[config.mk]
export PLATFORM = asap7
export DESIGN_NAME = pe0_operand_feeder
export DESIGN_NICKNAME = d
export VERILOG_FILES = /design/src/rtl/pe0_operand_feeder_pkg.sv /design/src/rtl/pe0_operand_feeder_addr_gen.sv /design/src/rtl/pe0_operand_feeder.sv
export SDC_FILE = /design/constraint.sdc
export NUM_CORES = 1
export LEC_CHECK = 0
export BUFFER_PORTS_ARGS = -buffer_cell BUFx2_ASAP7_75t_R
export CORE_ASPECT_RATIO = 1.5
export CORE_UTILIZATION = 40
export CORNER = BC
export CTS_CLUSTER_DIAMETER = 5
export DETAILED_ROUTE_END_ITERATION = 7
export PLACE_DENSITY = 0.69
export SLEW_MARGIN = 25
export SYNTH_ARGS = -nofsm -noshare
export SYNTH_HDL_FRONTEND = slang
export SYNTH_HIERARCHICAL = 1
export SYNTH_MINIMUM_KEEP_SIZE = 0
export SYNTH_SLANG_ARGS = --single-unit
[constraint.sdc]
# times in ps, capacitances in fF
create_clock -name clk -period 590 [get_ports clk]
set_input_delay 0 -clock clk [delete_from_list [all_inputs] [get_ports clk]]
set_output_delay 0 -clock clk [all_outputs]
set_load 1 [all_outputs]
[src/rtl/pe0_operand_feeder_pkg.sv]
// pe0_operand_feeder_pkg: mode encodings, layer counts and FSM states shared by the PE0 operand feeder.
package pe0_operand_feeder_pkg;

    localparam logic [2:0] MODE_K2_NTT  = 3'b000;
    localparam logic [2:0] MODE_K2_INTT = 3'b010;
    localparam logic [2:0] MODE_D2_NTT  = 3'b100;
    localparam logic [2:0] MODE_D2_INTT = 3'b110;

    localparam int K_LAYERS     = 7;
    localparam int D_LAYERS     = 8;
    localparam int BF_PER_STAGE = 128;
    localparam int ADDR_W       = 8;

    localparam logic [2:0] ST_IDLE  = 3'd0;
    localparam logic [2:0] ST_RUN   = 3'd1;
    localparam logic [2:0] ST_GAP   = 3'd2;
    localparam logic [2:0] ST_DRAIN = 3'd3;
    localparam logic [2:0] ST_DONE  = 3'd4;

    function automatic logic mode_ok(input logic [2:0] m);
        return m inside {MODE_K2_NTT, MODE_K2_INTT, MODE_D2_NTT, MODE_D2_INTT};
    endfunction

endpackage

[src/rtl/pe0_operand_feeder_addr_gen.sv]
// pe0_addr_gen: combinational top/bottom coefficient and twiddle addresses for butterfly j of layer s.
module pe0_addr_gen
    import pe0_operand_feeder_pkg::*;
(
    input  logic              kd,
    input  logic              intt,
    input  logic [2:0]        s,
    input  logic [6:0]        j,
    output logic [ADDR_W-1:0] top,
    output logic [ADDR_W-1:0] bot,
    output logic [ADDR_W-1:0] tw
);
    logic [2:0]        lg;
    logic [ADDR_W-1:0] len, g, off;

    // Every mode's half-span is a power of two, so work with log2(len);
    // both twiddle formulas then collapse to 128/len + g.
    always_comb begin
        lg  = !intt ? 3'd7 - s : (kd ? s : s + 3'd1);
        len = 8'd1 << lg;
        g   = {1'b0, j} >> lg;
        off = {1'b0, j} & (len - 8'd1);
        top = ((g << 1) << lg) | off;
        bot = top + len;
        tw  = (8'd128 >> lg) + g;
    end

endmodule

[src/rtl/pe0_operand_feeder.sv]
// pe0_operand_feeder: walks all NTT/INTT butterflies, issues RAM/ROM reads and packs PE0 operands.
// Optional inter-layer drain gap when PE0_FEED_STAGE_GAP_EN is defined.
module pe0_operand_feeder
    import pe0_operand_feeder_pkg::*;
#(
    parameter int data_width = 24,
    parameter int GAP_CYCLES = 6
) (
    input  logic                  clk,
    input  logic                  rst,
    input  logic                  start,
    input  logic                  sel_0,
    input  logic                  sel_1,
    input  logic                  KD_mode,
    input  logic                  hold,
    output logic                  coef_ren,
    output logic [ADDR_W-1:0]     coef_raddr_top,
    output logic [ADDR_W-1:0]     coef_raddr_bot,
    input  logic [data_width-1:0] coef_rdata_top,
    input  logic [data_width-1:0] coef_rdata_bot,
    output logic                  tw_ren,
    output logic [ADDR_W-1:0]     tw_raddr,
    input  logic [data_width-1:0] tw_rdata,
    output logic [data_width-1:0] PE0_a,
    output logic [data_width-1:0] w0,
    output logic [data_width-1:0] top_out,
    output logic                  feed_valid,
    output logic [2:0]            stage,
    output logic                  busy,
    output logic                  done,
    output logic                  mode_err
);
    localparam int H = data_width / 2;

    logic [2:0]        state, s;
    logic [6:0]        j;
    logic              kd, intt, drain, v1, issue, last_layer;
    logic [ADDR_W-1:0] a_top, a_bot, a_tw;

`ifdef PE0_FEED_STAGE_GAP_EN
    localparam int GAP_W = $clog2(GAP_CYCLES + 1);
    logic [GAP_W-1:0] gap_cnt;
`else
    localparam int unused_gap = GAP_CYCLES;
`endif

    pe0_addr_gen u_addr_gen (
        .kd   (kd),
        .intt (intt),
        .s    (s),
        .j    (j),
        .top  (a_top),
        .bot  (a_bot),
        .tw   (a_tw)
    );

    assign issue          = state == ST_RUN && !hold;
    assign last_layer     = s == (kd ? 3'(D_LAYERS - 1) : 3'(K_LAYERS - 1));
    assign coef_ren       = issue;
    assign tw_ren         = issue;
    assign coef_raddr_top = issue ? a_top : '0;
    assign coef_raddr_bot = issue ? a_bot : '0;
    assign tw_raddr       = issue ? a_tw : '0;
    assign stage          = s;
    assign busy           = state != ST_IDLE;
    assign done           = state == ST_DONE;

    always_ff @(posedge clk) begin
        if (!rst) begin
            state      <= ST_IDLE;
            s          <= '0;
            j          <= '0;
            kd         <= 1'b0;
            intt       <= 1'b0;
            drain      <= 1'b0;
            v1         <= 1'b0;
            feed_valid <= 1'b0;
            mode_err   <= 1'b0;
            PE0_a      <= '0;
            w0         <= '0;
            top_out    <= '0;
`ifdef PE0_FEED_STAGE_GAP_EN
            gap_cnt    <= '0;
`endif
        end else begin
            mode_err   <= state == ST_IDLE && start && !mode_ok({KD_mode, sel_1, sel_0});
            v1         <= issue;
            feed_valid <= v1;
            // Read data arrives one cycle after the issue; pack it into PE0's mode format.
            if (v1) begin
                PE0_a   <= kd ? coef_rdata_bot : {coef_rdata_top[H-1:0], coef_rdata_bot[H-1:0]};
                w0      <= kd ? tw_rdata : {H'(1), tw_rdata[H-1:0]};
                top_out <= kd ? coef_rdata_top : '0;
            end
            case (state)
                ST_IDLE: if (start && mode_ok({KD_mode, sel_1, sel_0})) begin
                    state <= ST_RUN;
                    kd    <= KD_mode;
                    intt  <= sel_1;
                    s     <= '0;
                    j     <= '0;
                end
                ST_RUN: if (issue) begin
                    j <= j + 7'd1;
                    if (j == 7'(BF_PER_STAGE - 1)) begin
                        if (last_layer) begin
                            state <= ST_DRAIN;
                            drain <= 1'b0;
                        end
`ifdef PE0_FEED_STAGE_GAP_EN
                        else begin
                            state   <= ST_GAP;
                            gap_cnt <= '0;
                        end
`else
                        else s <= s + 3'd1;
`endif
                    end
                end
`ifdef PE0_FEED_STAGE_GAP_EN
                ST_GAP: if (gap_cnt == GAP_W'(GAP_CYCLES - 1)) begin
                    state <= ST_RUN;
                    s     <= s + 3'd1;
                end else gap_cnt <= gap_cnt + GAP_W'(1);
`endif
                ST_DRAIN: begin
                    drain <= 1'b1;
                    if (drain) state <= ST_DONE;
                end
                ST_DONE: state <= ST_IDLE;
                default: state <= ST_IDLE;
            endcase
        end
    end

endmodule
# After elaboration in Yosys (flattened, before gate mapping)
# Index checks and enable logic that the tools add are counted.
[classes] add_sub_neg=6 eq_ne=14 muxes=27 n_shift=4 reduce_logical=17 bitwise=2
[ops] op="$mux 24" count=3
[ops] op="$mux 3" count=11
[ops] op="$mux 8" count=3
[ops] op="$add 8x8->8" count=2
[ops] op="$mux 7" count=2
[ops] op="$pmux 7 s2" count=1
[ops] op="$reduce_and 5->1" count=2
[ops] op="$eq 3x3->1 const B" count=3
[ops] op="$pmux 3 s3" count=1
[ops] op="$and 7x8->8" count=1
[ops] op="$ne 2x2->1 const B" count=4
[ops] op="$or 8x8->8" count=1
[ops] op="$shl 1x3->8 const A" count=1
[ops] op="$shl 8x3->8" count=1
[ops] op="$shr 7x3->8" count=1
[ops] op="$shr 8x3->8 const A" count=1
[ops] op="$sub 8x1->8 const B" count=1
[ops] op="$add 7x1->7 const B" count=1
[ops] op="$eq 7x7->1 const B" count=1
[ops] op="$eq 3x2->1 const B" count=2
[ops] op="$logic_not 3->1" count=2
[ops] op="$pmux 3 s2" count=1
[ops] op="$logic_and 1x1->1" count=4
[ops] op="$mux 1" count=4
[ops] op="13 further kinds" count=16
[totals] input_bits=79 output_inout_bits=105 reg_bits=91

# Depth between registers and ports, before layout
# Gate-level depths: netlist of the first run.
[logic_depth] word_depth=9 mapped_depth=10

# Modules after synthesis
# The synthesis of the first run kept the hierarchy.
[modules_own_cells] module="pe0_operand_feeder" area_each_um2=57.256 n_inst=1 cells_per_inst=460
[modules_own_cells] module="pe0_addr_gen" area_each_um2=12.772 n_inst=1 cells_per_inst=120

# Worst setup path before layout of the first run
# No wires, ideal clock.
[synth_timing] path_kind="register to output" startpoint="register kd" endpoint="output coef_raddr_top[2]" setup_slack_ps=311.5 path_stages_with_launch=11 path_buffers=1 arrival_time_ps=278.5 required_ps=590.0 path_cell_list="DFFHQNx1 -> INVx1 -> BUFx2 -> AND2x2 -> XNOR2x2 -> AND2x2 -> OA211x2 -> OR3x1 -> AO21x2 -> AO32x1 -> AND3x1"
[synth_via] elab_chain_len=7 elab_cells_between_ends=9
[synth_rtl] item="start: declaration" line_no="pe0_operand_feeder.sv:37" text="logic kd, intt, drain, v1, issue, last_layer;"
[synth_rtl] item="start signal: assignment" line_no="pe0_operand_feeder.sv:98" text="kd <= KD_mode;"
[synth_rtl] item="$mux 3 * (2 in series)" line_no="pe0_operand_feeder_addr_gen.sv:19" text="lg = !intt ? 3'd7 - s : (kd ? s : s + 3'd1);"
[synth_rtl] item="$shl 1x3->8" line_no="pe0_operand_feeder_addr_gen.sv:20" text="len = 8'd1 << lg;"
[synth_rtl] item="$sub 8x1->8" line_no="pe0_operand_feeder_addr_gen.sv:22" text="off = {1'b0, j} & (len - 8'd1);"
[synth_rtl] item="$and 7x8->8" line_no="pe0_operand_feeder_addr_gen.sv:22"
[synth_rtl] item="$or 8x8->8 *" line_no="pe0_operand_feeder_addr_gen.sv:23" text="top = ((g << 1) << lg) | off;"
[synth_rtl] item="net a_top[2]" line_no="pe0_operand_feeder.sv:38" text="logic [ADDR_W-1:0] a_top, a_bot, a_tw;"
[synth_rtl] item="$mux 8 *" line_no="pe0_operand_feeder.sv:61" text="assign coef_raddr_top = issue ? a_top : '0;"
[synth_rtl] item="end: declaration" line_no="pe0_operand_feeder.sv:17" text="output logic [ADDR_W-1:0] coef_raddr_top,"
# The timed path passes the listed nets; every way through them passes the cells marked *.

# Final worst setup path of the first run
# Ends and elaborated chain as after synthesis.

==> results of run 1 <==
-- cell families after synthesis --
logic type             count (synthesis)  share of synthesized area, %
AO/OA/AOI/OAI                        170                          27.7
XOR/XNOR                               7                          1.60
buffers and inverters                144                          11.1
flip-flops                            91                          37.9
AND/OR/NAND/NOR                      168                          21.7
-- registers in the layout, indices dropped and copies added (netlist names) --
register / cells
PE0_a: 24
top_out: 24
w0: 24
j: 7
stage: 3
state: 3
drain: 1
feed_valid: 1
intt: 1
kd: 1
mode_err: 1
v1: 1
-- metal layers --
layer	vias to the layer above	global-route usage (%)	routed length, um
M7	-	0	0
M6	0	0	0
M5	0	2.80	107
M4	134	4.75	263
M3	602	23.7	1220
M2	3656	18.9	663
M1	2750	-	-
-- power groups by stage --
| stage | logic (mW) | registers (mW) | clock network (mW) |
|---|---|---|---|
| after floorplan | 0.0474 | 0.249 | 0 |
| after global placement | 0.0655 | 0.250 | 0 |
| after detailed placement | 0.0661 | 0.250 | 0 |
| after CTS | 0.0864 | 0.241 | 0.195 |
| after global routing | 0.0999 | 0.241 | 0.202 |
| final | 0.0968 | 0.241 | 0.197 |
-- worst min path at each step --
stage               cells past startpoint           to          startpoint  slack (ps)
finish                                  5     state[1]                hold           1
global route                            5   top_out[4]   coef_rdata_top[4]         0.2
CTS                                     3     mode_err               sel_0         -27
detailed placement                      2  top_out[23]  coef_rdata_top[23]          15
global placement                        2       w0[21]        tw_rdata[21]          14
floorplan                               1     mode_err               start        -0.5
-- cell type report --
cell class	count	area share, %
clock buffer	12	1.97
clock inverter	4	0.906
inverter	102	4.45
multi-input combinational	345	34.7
sequential	91	25.8
tap	118	3.34
timing repair buffer	408	28.9
-- worst max-delay path, stage by stage, from the launching register on --
cell      delay [ps]
DFFHQNx1          75
INVx1             64
AND2x2            38
XNOR2x2           37
AND2x2            25
OA211x2           27
OR3x1             24
AO21x2            23
AO32x1            25
AND3x1            11
BUFx2             14
-- Yosys cell counts (3+ instances only) --
cell type  number
INVx1          99
DFFHQNx1       91
OA211x2        51
AND3x1         45
AO32x1         41
BUFx2          40
AND2x2         39
AO21x1         34
OR2x2          32
NAND2x1        22
OA21x2         20
OR3x1          11
AOI21x1         7
NOR2x1          6
XNOR2x2         5
AO221x1         4
AND4x1          3
OA22x2          3
OAI21x1         3
OR4x1           3
-- per-stage QoR --
step	util (%)	setup slack (ps)	total power, mW	cells	instance area (sq um)
after floorplan	-	311	0.297	580	70.0
after global placement	48.9	240	0.316	840	83.7
after detailed placement	48.9	236	0.316	840	83.7
after CTS	58.0	181	0.522	1028	99.2
after global routing	60.2	157	0.543	1080	103
final	60.2	172	0.535	1080	103
==> results.md, run 1 <==
- Sequential-to-total area share from yosys stat: 37.9%
- Worst VDD drop: 2.21 mV
- Clk pin slew, worst setup/hold paths: 22 ps
- RR Endpoint: top_out[22]
- Fmax: 2390 MHz
- Mapped Cells: 580
- Critical path class: reg -> out
- Ranking of synthesized cells by area: DFFHQNx1, OA211x2, AO32x1
- Vias in the first global route: 6739
- Sw frac: 26.2%
- Final hold slack: 1.10 ps
- Starting Density: 40.9%
- Syn-to-layout area delta: 47.1%
- Num CTS Buffers: 9
- Internal Pwr Total: 395 uW
- Critical R2R Launch: v1
- Clock Tree Buf Depth: 2
- Die Ht: 18.2 um
- Critical Path Source: kd
- H-tree lvl count: 3
- Slew Viols, Final: 0
- Setup Skew: 4.06 ps
- Final setup fails: 0
- Cell Pwr Density: 5190 nW/um^2
- Final worst path period share: 70.8%
- Fill count: 760
- Initial DRC count: 186
- Sink Count: 91
- Gate power share: 18.1%
- Max-slew headroom: 30.7%
- RSZ-0062 raised after global routing: no
- Sequential power share: 45.0%
- RD Place Congestion: 0.558
- Total global routing overflow: 0
- Footprint of the multi-input gates: 35.7 sq um
- Worst R2R Path Depth: 5
- Min Tclk post-route: 418 ps
- Total Routed Length: 2.26 mm
- Worst-Skew Late Latency: 50 ps
- Most common cell after layout, fill and taps aside: BUFx2
- Hold Crit Class: in -> reg
- Worst Path Required: 590 ps
- Core Region: 171 sq um
- Setup TNS: 0 ps
- Slew @ Worst Pin: 222 ps
- Vias: 7142
- Worst endpoint data arrival time: 418 ps
- WL per Instance: 2.09 um
- Die area: 233 sq um
- Share of cells above drive strength 1: 61.4%
- R2r setup slk: 183 ps
- FF/Latch Area: 26.6 sq um
- Max-cap viol count: 0
- HPWL after DPL: 1.29 mm
- 1st-pass router iterations: 4
- Antenna Cells: 0
- Fraction of registers with async set/reset: 0%
- Area share of the largest cell type after synthesis: 37.9%
- Post-CTS sizing: 0
- CTS tree: done
- Distinct cells, synth: 35
- Most frequent cells in the layout: BUFx2, INVx1, DFFHQNx1
- P_sw: 140 uW
- Mapped Area: 70.0 sq um
- Synthesized flop and latch total: 91
- Top FF cell, synth: DFFHQNx1
- Clock share of power: 36.9%
- Post-Syn Nets: 659
- Synth Area per Inst: 0.121 sq um
- Largest net degree at the start of global routing: 93
- Crit end category: output pin
- Row cnt: 59
- Final Hold Fails: 0
- Post-CTS setup buffers: 0
- Worst setup path endpoint: coef_raddr_top[2]
- Critical Path Fanout Max: 20
- Num ports: 184
- Antenna Violating Nets Remaining: 0
- Root buf cell: BUFx4
- First-pass GRT wire length: 3.17 mm
- Status: completed
- Die X: 12.8 um
- Post-synth top area cell: DFFHQNx1
- DR DRC count: 0
- Post-CTS Hold Fix Bufs: 172
- Buffers on Ports: 183
- Avg Vias per Cell: 6.61
- Leak: 69.9 nW
- Total GRT Usage: 10.4%
- Net count, final: 1036
- Critical Path Source Type: register
- Yosys warnings: 33
No activity file was read; power rests on OpenSTA's default activity.
==> inputs of run 2 (changes only) <==
ABC_AREA = 1   (was default)
PLACE_DENSITY = 0.72   (was 0.69)
clock period = 360 ps   (was 590 ps; I/O delays follow)
==> results.md, run 2 <==
- Status: completed
- Antenna Violating Nets Remaining: 0 (unchanged)
- Internal Pwr Total: 593 uW (+50%)
- Worst Path Required: 360 ps (-230 ps)
- Most frequent cells in the layout: BUFx2, INVx1, DFFHQNx1
- CTS tree: done
- Core Region: 170 sq um (-0.50%)
- Clock Tree Buf Depth: 2 (unchanged)
- H-tree lvl count: 3 (unchanged)
- Max-cap viol count: 0 (unchanged)
- Fraction of registers with async set/reset: 0% (unchanged)
- Row cnt: 59 (unchanged)
- Final worst path period share: 96.3%
- Slew @ Worst Pin: 149 ps (-72.6 ps)
- Sequential-to-total area share from yosys stat: 38.2% (+0.31 points)
- Gate power share: 21.2% (+3.1 points)
- Mapped Area: 69.5 sq um (-0.81%)
- Final Cell Area: 106 sq um (+3.3%)
- Crit end category: output pin
- Setup Skew: 4.37 ps (+0.312 ps)
- Final Hold Fails: 0 (unchanged)
- Cell Pwr Density: 7940 nW/um^2 (+53%)
- DR DRC count: 0 (unchanged)
- Adder-cell share of the synthesized area: 0% (unchanged)
- WL per Instance: 2.03 um (-2.9%)
- Num CTS Buffers: 9 (unchanged)
- Setup TNS: 0 ps (unchanged)
- Placed cells: 841 (+0.12%)
- Final hold slack: 0.609 ps (-0.491 ps)
- Sink Count: 91 (unchanged)
- Die Ht: 18.1 um (-0.36%)
- Initial DRC count: 126 (-32%)
- Starting Density: 40.8% (-0.13 points)
- Slew Viols, Final: 0 (unchanged)
- Mapped Cells: 565 (-2.6%)
- Buffers on Ports: 183 (unchanged)
- Post-Syn Nets: 644 (-2.3%)
- Critical Path Source Type: register
- Sequential power share: 46.2% (+1.2 points)
- Net count, final: 1077 (+4.0%)
- Synth Area per Inst: 0.123 sq um (+1.8%)
- Critical path class: reg -> out
- First-pass GRT wire length: 2.99 mm (-5.7%)
- Most frequent cell after synthesis: INVx1
- Area after DPL: 84.2 sq um (+0.57%)
- P_sw: 253 uW (+81%)
- Cell Count, Final, Fillers Out: 1121 (+3.8%)
- Top FF cell, synth: DFFHQNx1
- Post-synth top area cell: DFFHQNx1
- Area share of the largest cell type after synthesis: 38.2% (+0.31 points)
- Largest net degree at the start of global routing: 73 (-22%)
- Final Util: 62.5% (+2.3 points)
- Share of cells above drive strength 1: 56.1% (-5.3 points)
- Antenna Cells: 0 (unchanged)
- Largest regs: PE0_a (24), top_out (24), w0 (24)
- Critical Path Fanout Max: 7 (-65%)
- Pre-CTS WS: 25.5 ps (-211 ps)
- Clock share of power: 32.5% (-4.4 points)
- Vias in the first global route: 6315 (-6.3%)
- Worst endpoint data arrival time: 347 ps (-71 ps)
- Ranking of synthesized cells by area: DFFHQNx1, AO32x1, INVx1
- RSZ-0062 raised after global routing: no
- Sw frac: 29.9% (+3.7 points)
- RD Place Congestion: 0.558 (about the same)
- Syn-to-layout area delta: 53.2%
- Num ports: 184 (unchanged)
- Overall power: 846 uW (+58%)
- Worst VDD drop: 4.82 mV (+120%)
- Max-slew headroom: 53.4% (+23 points)
- Root buf cell: BUFx4
- Avg Vias per Cell: 6.25 (-5.5%)
- Main combinational cell family by area after synthesis: simple AND/OR/NAND/NOR gates
- Hold Crit Class: in -> reg
- M3 wire len: 1.24 mm (+1.2%)
- Clk pin slew, worst setup/hold paths: 24 ps (+2 ps)
- 1st-pass router iterations: 3 (-1)
- Total GRT Usage: 9.90% (-0.51 points)
- Yosys warnings: 33 (unchanged)
- Distinct cells, synth: 34 (-2.9%)
- HPWL after DPL: 1.32 mm (+2.0%)
- Die area: 231 sq um (-0.70%)
- Leak: 69.3 nW (-0.90%)
- Worst-Skew Late Latency: 51 ps (about the same)
- XOR/XNOR Fraction of Synth Area: 0.483% (-1.1 points)
- M2 Wirelength: 709 um (+6.9%)
- Final setup margin: 13.2 ps (-159 ps)
- Vias: 7008 (-1.9%)
- Most frequent cells after synthesis: INVx1, DFFHQNx1, NAND2x1, AO32x1, AND2x2
- Min Tclk post-route: 347 ps
- Total global routing overflow: 0 (unchanged)
- Simple-gate share of the synthesized area: 25.9% (+4.2 points)
- Total Routed Length: 2.27 mm (+0.75%)
- Die X: 12.8 um (-0.34%)
- Compound-Gate Fraction of Synth Area: 24.4% (-3.3 points)
- Synthesized flop and latch total: 91 (unchanged)
- M4 wire len: 223 um (-15%)
- Most common cell after layout, fill and taps aside: BUFx2
- Final setup fails: 0 (unchanged)
- Fmax: 2880 MHz
## run 2: timing repair
action / CTS / global route
hold endpoints to repair: 90 / 65
endpoints found under the setup margin: 13 / 12
hold buffers: 175 / 81
pin swaps: 1 / 2
setup buffers: 2 / 6
gates resized for setup: 2 / 3
cloned: 0 / 0
## run 2: kinds of logic (layout without fill, tap and decap cells)
logic type / count (synthesis) / in the layout
and+or+nand+nor: 183 / 183
xor gates and xnor gates: 2 / 2
DFF: 91 / 91
AOI/OAI and AO/OA: 144 / 144
buffers and inverters: 145 / 583
## run 2: final cells by class
cell class	instances	area, sq um
Sequential cell	91	26.6
Clock inverter	6	1.30
Timing Repair Buffer	452	33.3
Tap cell	118	3.44
Fill cell	719	63.9
Clock buffer	10	1.36
Inverter	115	5.16
Multi-Input combinational cell	329	35.4
## run 2: power by group through the flow
| stage | combinational, mW | sequential [mW] | clock [mW] |
|---|---|---|---|
| floorplan | 0.0891 | 0.405 | 0 |
| global placement | 0.117 | 0.406 | 0 |
| detailed placement | 0.118 | 0.406 | 0 |
| CTS | 0.152 | 0.391 | 0.272 |
| global route | 0.186 | 0.391 | 0.286 |
| finish | 0.179 | 0.391 | 0.275 |
## run 2: routing by layer
layer,track usage [%],share of wire [%]
M2,19.0,31
M3,22.2,54
M4,2.73,9.8
M5,4.08,4.6
M6,0,0
M7,0,0
## run 2: worst paths after layout
| check | slack (ps) | cells after the start | start | end |
|---|---|---|---|---|
| worst max-delay path | 13 | 16 | stage[0] | coef_raddr_bot[4] |
| worst min-delay path | 0.6 | 5 | tw_rdata[16] | w0[16] |
| worst min register to register | 41 | 1 | j[3] | j[3] |
| worst max register to register | 148 | 6 | state[1] | j[3] |
## run 2: critical path, stage by stage, from the launching register on
cell and delay [ps]:
DFFHQNx2 54, INVx2 20, INVx2 9, OAI21x1 12, BUFx3 21, OAI21x1 15, BUFx6f 18, NAND2x1 8
NAND2x1 23, NAND2x1 11, NAND2x1 16, NOR2x1 17, NOR2x2 15, OAI21x1 13, NAND3x1 13, AND2x2 17
BUFx2 13
